$ cat config.mk
export PLATFORM = ihp-sg13g2
export DESIGN_NAME = mix_columns_iter
export DESIGN_NICKNAME = d
export VERILOG_FILES = /design/src/rtl/aes_pkg.sv /design/src/rtl/mix_column_comb.sv /design/src/rtl/xtime.sv /design/src/rtl/mix_columns_iter.sv
export SDC_FILE = /design/constraint.sdc
export NUM_CORES = 1
export LEC_CHECK = 0
export ABC_AREA = 1
export BUFFER_PORTS_ARGS = -buffer_cell sg13g2_buf_2
export CORE_ASPECT_RATIO = 0.7
export CORE_MARGIN = 20
export CORE_UTILIZATION = 55
export CTS_CLUSTER_SIZE = 5
export DETAILED_ROUTE_END_ITERATION = 10
export GPL_TIMING_DRIVEN = 0
export PLACE_DENSITY = 0.83
export SLEW_MARGIN = 5
export SYNTH_ARGS = -nofsm -noshare
export SYNTH_HDL_FRONTEND = slang
export SYNTH_SLANG_ARGS = --single-unit
$ cat constraint.sdc
create_clock -name clk -period 3.3 [get_ports clk]
set_input_delay 0.33 -clock clk [delete_from_list [all_inputs] [get_ports clk]]
set_output_delay 0.33 -clock clk [all_outputs]
set_load 0.01 [all_outputs]
$ cat src/rtl/aes_pkg.sv
// Shared AES types and constants for the iterative MixColumns datapath.
package aes_pkg;

  typedef enum logic [1:0] {
    ST_IDLE,
    ST_BUSY,
    ST_DONE
  } state_e;

  typedef logic [7:0] aes_byte_t;

  // Index 3 is row 0 so a column maps MSB-first onto the 128-bit bus.
  typedef aes_byte_t [3:0] column_t;

  // Index 3 is column 0, matching the in_data byte order.
  typedef column_t [3:0] state_t;

  localparam aes_byte_t AES_POLY = 8'h1b;

endpackage

$ cat src/rtl/mix_column_comb.sv
// Combinational single-column MixColumns / InvMixColumns.
module mix_column_comb
  import aes_pkg::*;
(
  input  column_t    col_i,
  input  logic       inv_i,
  output column_t    col_o
);

  aes_byte_t a0, a1, a2, a3;
  aes_byte_t u1, u, v1, v;
  aes_byte_t p0, p1, p2, p3;
  aes_byte_t t;
  aes_byte_t x01, x12, x23, x30;

  assign a0 = col_i[3];
  assign a1 = col_i[2];
  assign a2 = col_i[1];
  assign a3 = col_i[0];

  // Inverse = forward applied after folding in 4*(a0^a2) / 4*(a1^a3).
  xtime u_xu1 (.a(a0 ^ a2), .y(u1));
  xtime u_xu2 (.a(u1),      .y(u));
  xtime u_xv1 (.a(a1 ^ a3), .y(v1));
  xtime u_xv2 (.a(v1),      .y(v));

  assign p0 = inv_i ? (a0 ^ u) : a0;
  assign p1 = inv_i ? (a1 ^ v) : a1;
  assign p2 = inv_i ? (a2 ^ u) : a2;
  assign p3 = inv_i ? (a3 ^ v) : a3;

  assign t = p0 ^ p1 ^ p2 ^ p3;

  xtime u_x01 (.a(p0 ^ p1), .y(x01));
  xtime u_x12 (.a(p1 ^ p2), .y(x12));
  xtime u_x23 (.a(p2 ^ p3), .y(x23));
  xtime u_x30 (.a(p3 ^ p0), .y(x30));

  assign col_o = {p0 ^ t ^ x01, p1 ^ t ^ x12, p2 ^ t ^ x23, p3 ^ t ^ x30};

endmodule

$ cat src/rtl/xtime.sv
// GF(2^8) multiply-by-two, reduced modulo x^8+x^4+x^3+x+1.
module xtime
  import aes_pkg::*;
(
  input  logic [7:0] a,
  output logic [7:0] y
);

  assign y = {a[6:0], 1'b0} ^ (a[7] ? AES_POLY : 8'h00);

endmodule

$ cat src/rtl/mix_columns_iter.sv
// Iterative MixColumns: one column per cycle through a shared column unit,
// with valid/ready handshakes on both sides.
module mix_columns_iter
  import aes_pkg::*;
(
  input  logic         clk,
  input  logic         rst,
  input  logic         in_valid,
  output logic         in_ready,
  input  logic [127:0] in_data,
  input  logic         in_inv,
  output logic         out_valid,
  input  logic         out_ready,
  output logic [127:0] out_data
);

  state_e     fsm_q, fsm_d;
  logic [1:0] cnt_q, cnt_d;
  state_t     data_q, data_d;
  logic       inv_q, inv_d;

  column_t    col_in, col_out;

  // Column c lives at packed index 3-c, which for two bits is ~c.
  assign col_in = data_q[~cnt_q];

  mix_column_comb u_col (
    .col_i (col_in),
    .inv_i (inv_q),
    .col_o (col_out)
  );

  always_comb begin
    fsm_d     = fsm_q;
    cnt_d     = cnt_q;
    data_d    = data_q;
    inv_d     = inv_q;
    in_ready  = 1'b0;
    out_valid = 1'b0;
    case (fsm_q)
      ST_IDLE: begin
        in_ready = ~rst;
        if (in_valid) begin
          data_d = in_data;
          inv_d  = in_inv;
          cnt_d  = 2'd0;
          fsm_d  = ST_BUSY;
        end
      end
      ST_BUSY: begin
        data_d[~cnt_q] = col_out;
        cnt_d          = cnt_q + 2'd1;
        if (cnt_q == 2'd3) fsm_d = ST_DONE;
      end
      ST_DONE: begin
        out_valid = 1'b1;
        if (out_ready) fsm_d = ST_IDLE;
      end
      default: fsm_d = ST_IDLE;
    endcase
  end

  always_ff @(posedge clk) begin
    if (rst) begin
      fsm_q  <= ST_IDLE;
      cnt_q  <= 2'd0;
      data_q <= '0;
      inv_q  <= 1'b0;
    end else begin
      fsm_q  <= fsm_d;
      cnt_q  <= cnt_d;
      data_q <= data_d;
      inv_q  <= inv_d;
    end
  end

  assign out_data = data_q;

endmodule

==> results of run 1 <==
[kinds of logic after synthesis]
kind of cell	after synthesis	synth area share
AND/OR/NAND/NOR	470	0.2299
AO/OA/AOI/OAI	315	0.1913
buffers and inverters	137	0.07021
flip-flops	133	0.3940
XOR/XNOR	130	0.1141
other	1	0.0004388
[synth_stat cells, drive strengths merged]
cell type / instances / area, um^2
tiehi: 1 / 7.258
a221oi: 2 / 29.03
nand3b: 1 / 12.70
xnor2: 103 / 1495
nand2b: 12 / 114.3
nand2: 297 / 2253
and3: 1 / 12.70
nor3: 5 / 52.62
nor2: 40 / 319.3
buf: 79 / 829.2
a22oi: 142 / 1541
xor2: 27 / 391.9
nand3: 97 / 880.0
inv: 58 / 332.0
nor2b: 17 / 157.9
o21ai: 31 / 281.2
a21oi: 140 / 1314
dfrbpq: 133 / 6516
[worst max-delay path, cell delays in order, from the launching register on]
cell and delay (ns):
dfrbpq_1 0.21, buf_16 0.09, buf_4 0.14, nor2_2 0.10, buf_8 0.10, buf_2 0.17, buf_8 0.13, buf_2 0.17
buf_8 0.12, buf_2 0.17, nand2_2 0.05, o21ai_1 0.05, a221oi_1 0.28, a21oi_1 0.14, o21ai_1 0.10, xnor2_1 0.26
xnor2_1 0.25, xnor2_1 0.15, xnor2_1 0.12, buf_2 0.13, nand2_1 0.08, a21oi_2 0.09
[final cells by class]
type	count	area (um^2)	share of cell area
tie cells	133	965.3	0.04354
clock inverters	5	27.22	0.001227
multi-input cells	915	8869	0.4000
flip-flops and latches	133	6516	0.2939
clock buffers	49	1504	0.06784
repair buffers	354	3130	0.1412
plain buffers	79	829.2	0.03740
inverters	58	332.0	0.01498
[per-stage QoR]
stage          TNS [ns]  cell area, um^2  setup WS, ns  hold WS, ns
4_1_cts               0            22010       0.06810       0.1634
5_1_grt               0            22170      0.008396       0.1631
3_3_place_gp          0            19870        0.6831       0.3402
6_report              0            22170       0.04952       0.1782
2_1_floorplan         0            17500         1.346       0.3401
3_5_place_dp     -35.18            20370       -0.5215       0.3452
[state kept, by name, summed over array words and instances (netlist names)]
register  count
inv_q         1
fsm_q         2
cnt_q         2
out_data    128
[power by group]
group | switching [mW] | internal (mW)
combinational | 2.46 | 1.30
sequential | 0.116 | 2.46
clock | 0.644 | 1.44
total | 3.22 | 5.20
[what timing repair did]
action / CTS / global route
endpoints found under the setup margin: 122 / 74
gates resized for setup: 6 / 6
setup buffers: 7 / 17
pin swaps: 6 / 12
[how the worst max path moves through the flow]
stage / startpoint / to / slack, ns / cells past startpoint
after floorplan: cnt_q[0] / out_data[92] / 1.35 / 16
after global placement: cnt_q[0] / out_data[91] / 0.68 / 18
after detailed placement: cnt_q[0] / out_data[91] / -0.52 / 23
after CTS: cnt_q[0] / out_data[118] / 0.07 / 20
after global routing: cnt_q[0] / out_data[62] / 0.008 / 21
final: cnt_q[0] / out_data[118] / 0.05 / 21
[per-layer routing]
metal	wire length (um)	part of all wire	track usage
Metal2	26230	0.41	0.4031
Metal3	29320	0.46	0.3033
Metal4	6745	0.11	0.01685
Metal5	1302	0.020	0.006759
==> impl_metrics.ini, run 1 <==
[die]
fp-row-count = 37
nWellTaps = 0
die_y_um = 185.1
die_area_mm2 = 0.04578
io_pins = 263
core_mm2 = 0.02893
start_util = 0.5718
die_x_um = 247.3

[worst_setup_path]
reg2reg_depth = 21
worst-endpoint-arrival_ns = 3.49
cp-end-kind = register
rrSetupSlack_ns = 0.05
worstReg2RegStart = cnt_q[0]
cp_max_fo = 8
regToRegEndpoint = out_data[118]
crit_required_ns = 3.54
cp-start-kind = register
criticalPathCategory = register to register

[clock_tree]
hold_buffers = 0
htreeDepth = 5
numCtsBuffers = 49
clock-sinks = 133
clk_pin_slew_ns = 0.03
ctsRootBufferMaster = buf_8
cts_buffer_depth = 3
clk_latency_ns = 0.38
cts_tree = done

[power]
power_mw = 8.414
powerDensity_mw_per_mm2 = 379.5
peakVddDrop_v = 0.01716
leakage_nw = 575.9

[status]
violations = fanout limit
status = complete, but fails checks

[grt]
overflow = 0
grt_pass1_wl_um = 88140
grt_max_degree = 17
grt_pass1_vias = 10499
track_usage = 0.1794
antenna_found_initial = 0

[hold_path]
min-delay-start = in_data[81]
hold_class = input port to register
hold_end = out_data[81]
holdPathStages = 3

[timing]
fmaxAchievable_ghz = 0.3076
rsz0062_at_grt = false
final-hold-violation-count = 0
finalCritPeriodShare = 0.9850
drv_fanout = 1
worst_pin_slew_ns = 0.4748
setup-violations-final = 0
relSlewSlack = 0.8106
fin_crit_ns = 3.250
clock_skew_ns = 0.009564
drv_slew = 0

[routing]
route.detailed.drc = 0
via_per_inst = 6.461
wirelength_um = 63590
dr.pass1.iters = 5
drtIter0Drc = 1187
wl_per_cell_um = 36.84
drtAntennaViolNets = 0
routed-via-count = 11152

[synthesis]
synth_warnings = 1
synth_cell_types = 30
synth-seq-area-share = 0.3940
netlist_area_mm2 = 0.01654
synth.avg_cell_area_um2 = 13.95
ys_seq_elements = 133
syn_inst = 1186

[final_layout]
post-route-util = 0.7663
area_growth_pct = 34.02
antennaDiodeCount = 0
layout_commonest_cell = buf_2
layout-drive-gt1-share = 0.2312
fillers = 1310
mostFrequentLayoutCells = 280 x buf_2, 270 x nand2_1, 142 x a22oi_1
nets = 1856
finalNonFillerCells = 1726

[place]
dp.cells = 1648
io_buffers = 261
dp_hpwl_um = 51640
gp_congestion = 0.5772

[run]
max-cap-violations = 0
(Power assumes the default switching activity.)
==> inputs of run 2 (changes only) <==
--- a/config.mk
+++ b/config.mk
@@ -14,6 +14,7 @@
 export DETAILED_ROUTE_END_ITERATION = 10
 export GPL_TIMING_DRIVEN = 0
 export PLACE_DENSITY = 0.83
+export SETUP_SLACK_MARGIN = 0.15
 export SLEW_MARGIN = 5
 export SYNTH_ARGS = -nofsm -noshare
 export SYNTH_HDL_FRONTEND = slang
==> impl_metrics.ini, run 2 (synthesized netlist as in run 1, its figures left out) <==
[die]
die_area_mm2 = 0.04578
die_y_um = 185.1
fp-row-count = 37
core_mm2 = 0.02893
die_x_um = 247.3
nWellTaps = 0
io_pins = 263
start_util = 0.5718

[hold_path]
hold_class = input port to register

[worst_setup_path]
cp-start-kind = register
worst-endpoint-arrival_ns = 3.35
crit_required_ns = 3.54
startpoint = cnt_q[0]
cp_max_fo = 8
criticalPathCategory = register to register
worstReg2RegStart = cnt_q[0]
setup.worst_path.end = out_data[118]
regToRegEndpoint = out_data[118]
rrSetupSlack_ns = 0.18
reg2reg_depth = 22
cp-end-kind = register

[clock_tree]
cts_tree = done
clock-sinks = 133
clk_latency_ns = 0.38
hold_buffers = 0
clk_pin_slew_ns = 0.03
htreeDepth = 5
ctsRootBufferMaster = buf_8
cts_buffer_depth = 3
numCtsBuffers = 49

[routing]
dr.pass1.iters = 5
drtAntennaViolNets = 0
wl_metal4_um = 6674
drtIter0Drc = 1177
wl_per_cell_um = 36.63
via_per_inst = 6.445
wirelength_um = 63660
route.detailed.drc = 0
routed-via-count = 11201
wl_metal3_um = 29500
wl_metal2_um = 26280

[grt]
grt_pass1_wl_um = 88490
grt_pass1_vias = 10547
overflow = 0
antenna_found_initial = 0
track_usage = 0.1799
grt_max_degree = 17

[timing]
hold_slack_ns = 0.1786
clock_skew_ns = 0.01049
setup-violations-final = 0
final-hold-violation-count = 0
drv_slew = 0
relSlewSlack = 0.8159
finalCritPeriodShare = 0.9447
worst_pin_slew_ns = 0.4617
drv_fanout = 1
setup_ws_ns = 0.1825
rsz0062_at_grt = false
fmaxAchievable_ghz = 0.3208
fin_crit_ns = 3.118

[place]
gp_congestion = 0.5772
io_buffers = 261
dp_hpwl_um = 51640
place_ws_ns = -0.5215
dp.cells = 1648

[final_layout]
finalNonFillerCells = 1738
layout-drive-gt1-share = 0.2319
nets = 1868
area_growth_pct = 34.71
fillers = 1300
mostFrequentLayoutCells = 282 x buf_2, 270 x nand2_1, 142 x buf_1, 142 x a22oi_1
antennaDiodeCount = 0
layout_commonest_cell = buf_2
largest_register_ffs = 128

[power]
powerDensity_mw_per_mm2 = 380.7
peakVddDrop_v = 0.01734
power_mw = 8.483
leakage_nw = 571.8

[status]
violations = fanout limit
status = complete, but fails checks

[run]
max-cap-violations = 0
-- run 2: cell count changes in the layout (fill, tap and decap cells not counted) --
cell,previous run,this run
buf_8,45,46
buf_2,280,282
buf_4,5,6
buf_1,134,142
-- run 2: where the power goes --
group          internal [mW]  switching, mW  total (mW)
clock                   1.44          0.643        2.08
combinational           1.37           2.46        3.83
sequential              2.46          0.117        2.57
-- run 2: worst max-delay path, cell delays in order (launching register included) --
cell and delay, ns:
dfrbpq_1 0.20, buf_16 0.09, buf_4 0.12, nor2_2 0.11
buf_8 0.10, buf_2 0.18, buf_8 0.14, buf_4 0.16
buf_8 0.11, buf_2 0.18, nand2_1 0.08, o21ai_1 0.05
a221oi_1 0.07, buf_2 0.14, o21ai_1 0.22, xnor2_1 0.21
xnor2_1 0.19, buf_1 0.13, xnor2_1 0.10, xnor2_1 0.11
buf_2 0.12, nand2_1 0.08, a21oi_2 0.09
-- run 2: worst min path at each step --
stage,start,end,slack (ns),depth (start not counted)
finish,in_data[81],out_data[81],0.18,3
global route,in_data[32],out_data[32],0.16,3
CTS,in_data[32],out_data[32],0.16,3
detailed placement,out_data[81],out_data[81],0.35,2
global placement,out_data[81],out_data[81],0.34,2
floorplan,out_data[81],out_data[81],0.34,2
-- run 2: layer usage --
layer   part of all wire  GRT usage  vias up
Metal5             0.019   0.006834        -
Metal4              0.10    0.01627       86
Metal3              0.46     0.3046      897
Metal2              0.41     0.4043     5087
Metal1                 -          -     5131
-- run 2: cell type report --
class                           instances  area [um^2]  area share
Buffer                                 79        829.2     0.03721
Clock buffer                           49         1504     0.06749
Clock inverter                          5        27.22    0.001221
Inverter                               58        332.0     0.01490
Multi-Input combinational cell        915         8869      0.3979
Sequential cell                       133         6516      0.2924
Tie cell                              133        965.3     0.04331
Timing Repair Buffer                  366         3244      0.1456
-- run 2: metrics by stage --
stage | TNS (ns) | util | cell area [um^2]
global placement | 0 | 0.6867 | 19870
floorplan | 0 | - | 17500
global route | 0 | 0.7702 | 22290
detailed placement | -35.18 | 0.7040 | 20370
finish | 0 | 0.7702 | 22290
CTS | 0 | 0.7645 | 22120
-- run 2: what timing repair did --
item	4_1_cts	5_1_grt
setup buffers	18	18
setup endpoints to repair	128	100
pin swaps	14	10
resized for setup	8	7
==> inputs of run 3 (changes only) <==
--- a/config.mk
+++ b/config.mk
@@ -9,11 +9,12 @@
 export BUFFER_PORTS_ARGS = -buffer_cell sg13g2_buf_2
 export CORE_ASPECT_RATIO = 0.7
 export CORE_MARGIN = 20
-export CORE_UTILIZATION = 55
+export CORE_UTILIZATION = 50
 export CTS_CLUSTER_SIZE = 5
 export DETAILED_ROUTE_END_ITERATION = 10
+export GPL_ROUTABILITY_DRIVEN = 1
 export GPL_TIMING_DRIVEN = 0
-export PLACE_DENSITY = 0.83
+export PLACE_DENSITY = 0.76
 export SETUP_SLACK_MARGIN = 0.15
 export SLEW_MARGIN = 5
 export SYNTH_ARGS = -nofsm -noshare
==> impl_metrics.ini, run 3 (synthesized netlist as in run 1, its figures left out) <==
[hold_path]
holdPathStages = 3
hold_end = out_data[125]
min-delay-start = in_data[125]
hold_class = input port to register

[timing]
worst_pin_slew_ns = 0.4923
rsz0062_at_grt = false
finalCritPeriodShare = 0.9350
setup-violations-final = 0
clock_skew_ns = 0.007234
relSlewSlack = 0.8037
drv_fanout = 1
fmaxAchievable_ghz = 0.3241
fin_crit_ns = 3.085
final-hold-violation-count = 0
drv_slew = 0

[worst_setup_path]
rrSetupSlack_ns = 0.21
cp-end-kind = register
worst-endpoint-arrival_ns = 3.32
crit_required_ns = 3.53
worstReg2RegStart = cnt_q[0]
cp-start-kind = register
cp_max_fo = 8
reg2reg_depth = 21
criticalPathCategory = register to register
regToRegEndpoint = out_data[6]

[die]
die_x_um = 257.4
fp-row-count = 39
io_pins = 263
die_y_um = 192.2
die_area_mm2 = 0.04947
nWellTaps = 0
start_util = 0.5172
core_mm2 = 0.03198

[power]
leakage_nw = 747.8
peakVddDrop_v = 0.01012
powerDensity_mw_per_mm2 = 378.8
power_mw = 8.416

[clock_tree]
clock-sinks = 133
cts_tree = done
clk_latency_ns = 0.38
numCtsBuffers = 49
ctsRootBufferMaster = buf_8
cts_buffer_depth = 3
clk_pin_slew_ns = 0.03
hold_buffers = 0
htreeDepth = 5

[final_layout]
multi_input_area_mm2 = 0.008872
layout-drive-gt1-share = 0.2319
finalNonFillerCells = 1729
largest_register_ffs = 128
layout_commonest_cell = buf_2
antennaDiodeCount = 0
mostFrequentLayoutCells = 279 x buf_2, 270 x nand2_1, 142 x a22oi_1
ff_latch_area_mm2 = 0.006516
fillers = 1630
nets = 1859
area_growth_pct = 34.31

[place]
dp.cells = 1648
gp_congestion = 0.5964
io_buffers = 261
dp_hpwl_um = 52550

[routing]
routed-via-count = 11006
wl_per_cell_um = 37.12
via_per_inst = 6.366
drtAntennaViolNets = 0
route.detailed.drc = 0
dr.pass1.iters = 5
drtIter0Drc = 1058
wirelength_um = 64180

[grt]
overflow = 0
track_usage = 0.1671
antenna_found_initial = 0
grt_max_degree = 17
grt_pass1_wl_um = 88290
grt_pass1_vias = 10544

[status]
violations = fanout limit
status = complete, but fails checks

[run]
max-cap-violations = 0
-- run 3: changes by cell type in the layout (fill, tap and decap cells not counted), sizes merged --
cell	before	now
buf	494	485
-- run 3: per-layer routing --
layer	GRT usage	wire, um
Metal5	0.007506	982
Metal3	0.2868	30030
Metal2	0.3738	27930
Metal4	0.009164	5243
-- run 3: final cells by class --
class,instances,area share
Sequential cell,133,0.2932
Multi-Input combinational cell,915,0.3993
Inverter,58,0.01494
Clock inverter,5,0.001225
Clock buffer,49,0.06770
Tie cell,133,0.04344
Timing Repair Buffer,357,0.1428
Buffer,79,0.03732
-- run 3: critical path: stages, from the launching register on --
cell,delay (ns)
dfrbpq_1,0.21
buf_16,0.09
buf_4,0.14
nor2_2,0.08
buf_8,0.09
buf_4,0.12
buf_8,0.11
buf_4,0.13
buf_8,0.11
buf_4,0.12
nand2_1,0.05
o21ai_1,0.06
a221oi_1,0.30
a21oi_1,0.15
o21ai_1,0.14
xor2_1,0.22
xnor2_1,0.21
xnor2_1,0.19
xnor2_1,0.14
buf_2,0.13
nand2_1,0.06
a21oi_1,0.08
-- run 3: how the worst max path moves through the flow --
stage | start | endpoint | cells past startpoint
2_1_floorplan | cnt_q[0] | out_data[92] | 16
3_3_place_gp | cnt_q[0] | out_data[91] | 18
3_5_place_dp | cnt_q[0] | out_data[94] | 19
4_1_cts | cnt_q[0] | out_data[38] | 20
5_1_grt | cnt_q[0] | out_data[102] | 21
6_report | cnt_q[0] | out_data[6] | 21
-- run 3: report_power, final --
part | internal (mW) | switching, mW | total [mW]
combinational | 1.32 | 2.44 | 3.76
clock | 1.44 | 0.640 | 2.08
sequential | 2.46 | 0.115 | 2.57
total | 5.22 | 3.20 | 8.42
-- run 3: stage by stage --
| stage | TNS [ns] | util | setup WS (ns) | hold WS, ns | area, um^2 |
|---|---|---|---|---|---|
| floorplan | 0 | - | 1.346 | 0.3401 | 17500 |
| global placement | 0 | 0.6212 | 0.6359 | 0.3442 | 19870 |
| detailed placement | -34.50 | 0.6369 | -0.5273 | 0.3438 | 20370 |
| CTS | 0 | 0.6908 | 0.1656 | 0.1608 | 22090 |
| global route | 0 | 0.6947 | 0.1309 | 0.1507 | 22220 |
| finish | 0 | 0.6947 | 0.2146 | 0.1840 | 22220 |
-- run 3: timing repair --
action,in CTS,in global routing
pin swaps,14,12
resized for setup,10,8
cloned,0,0
endpoints found under the setup margin,128,102
setup buffers,16,11
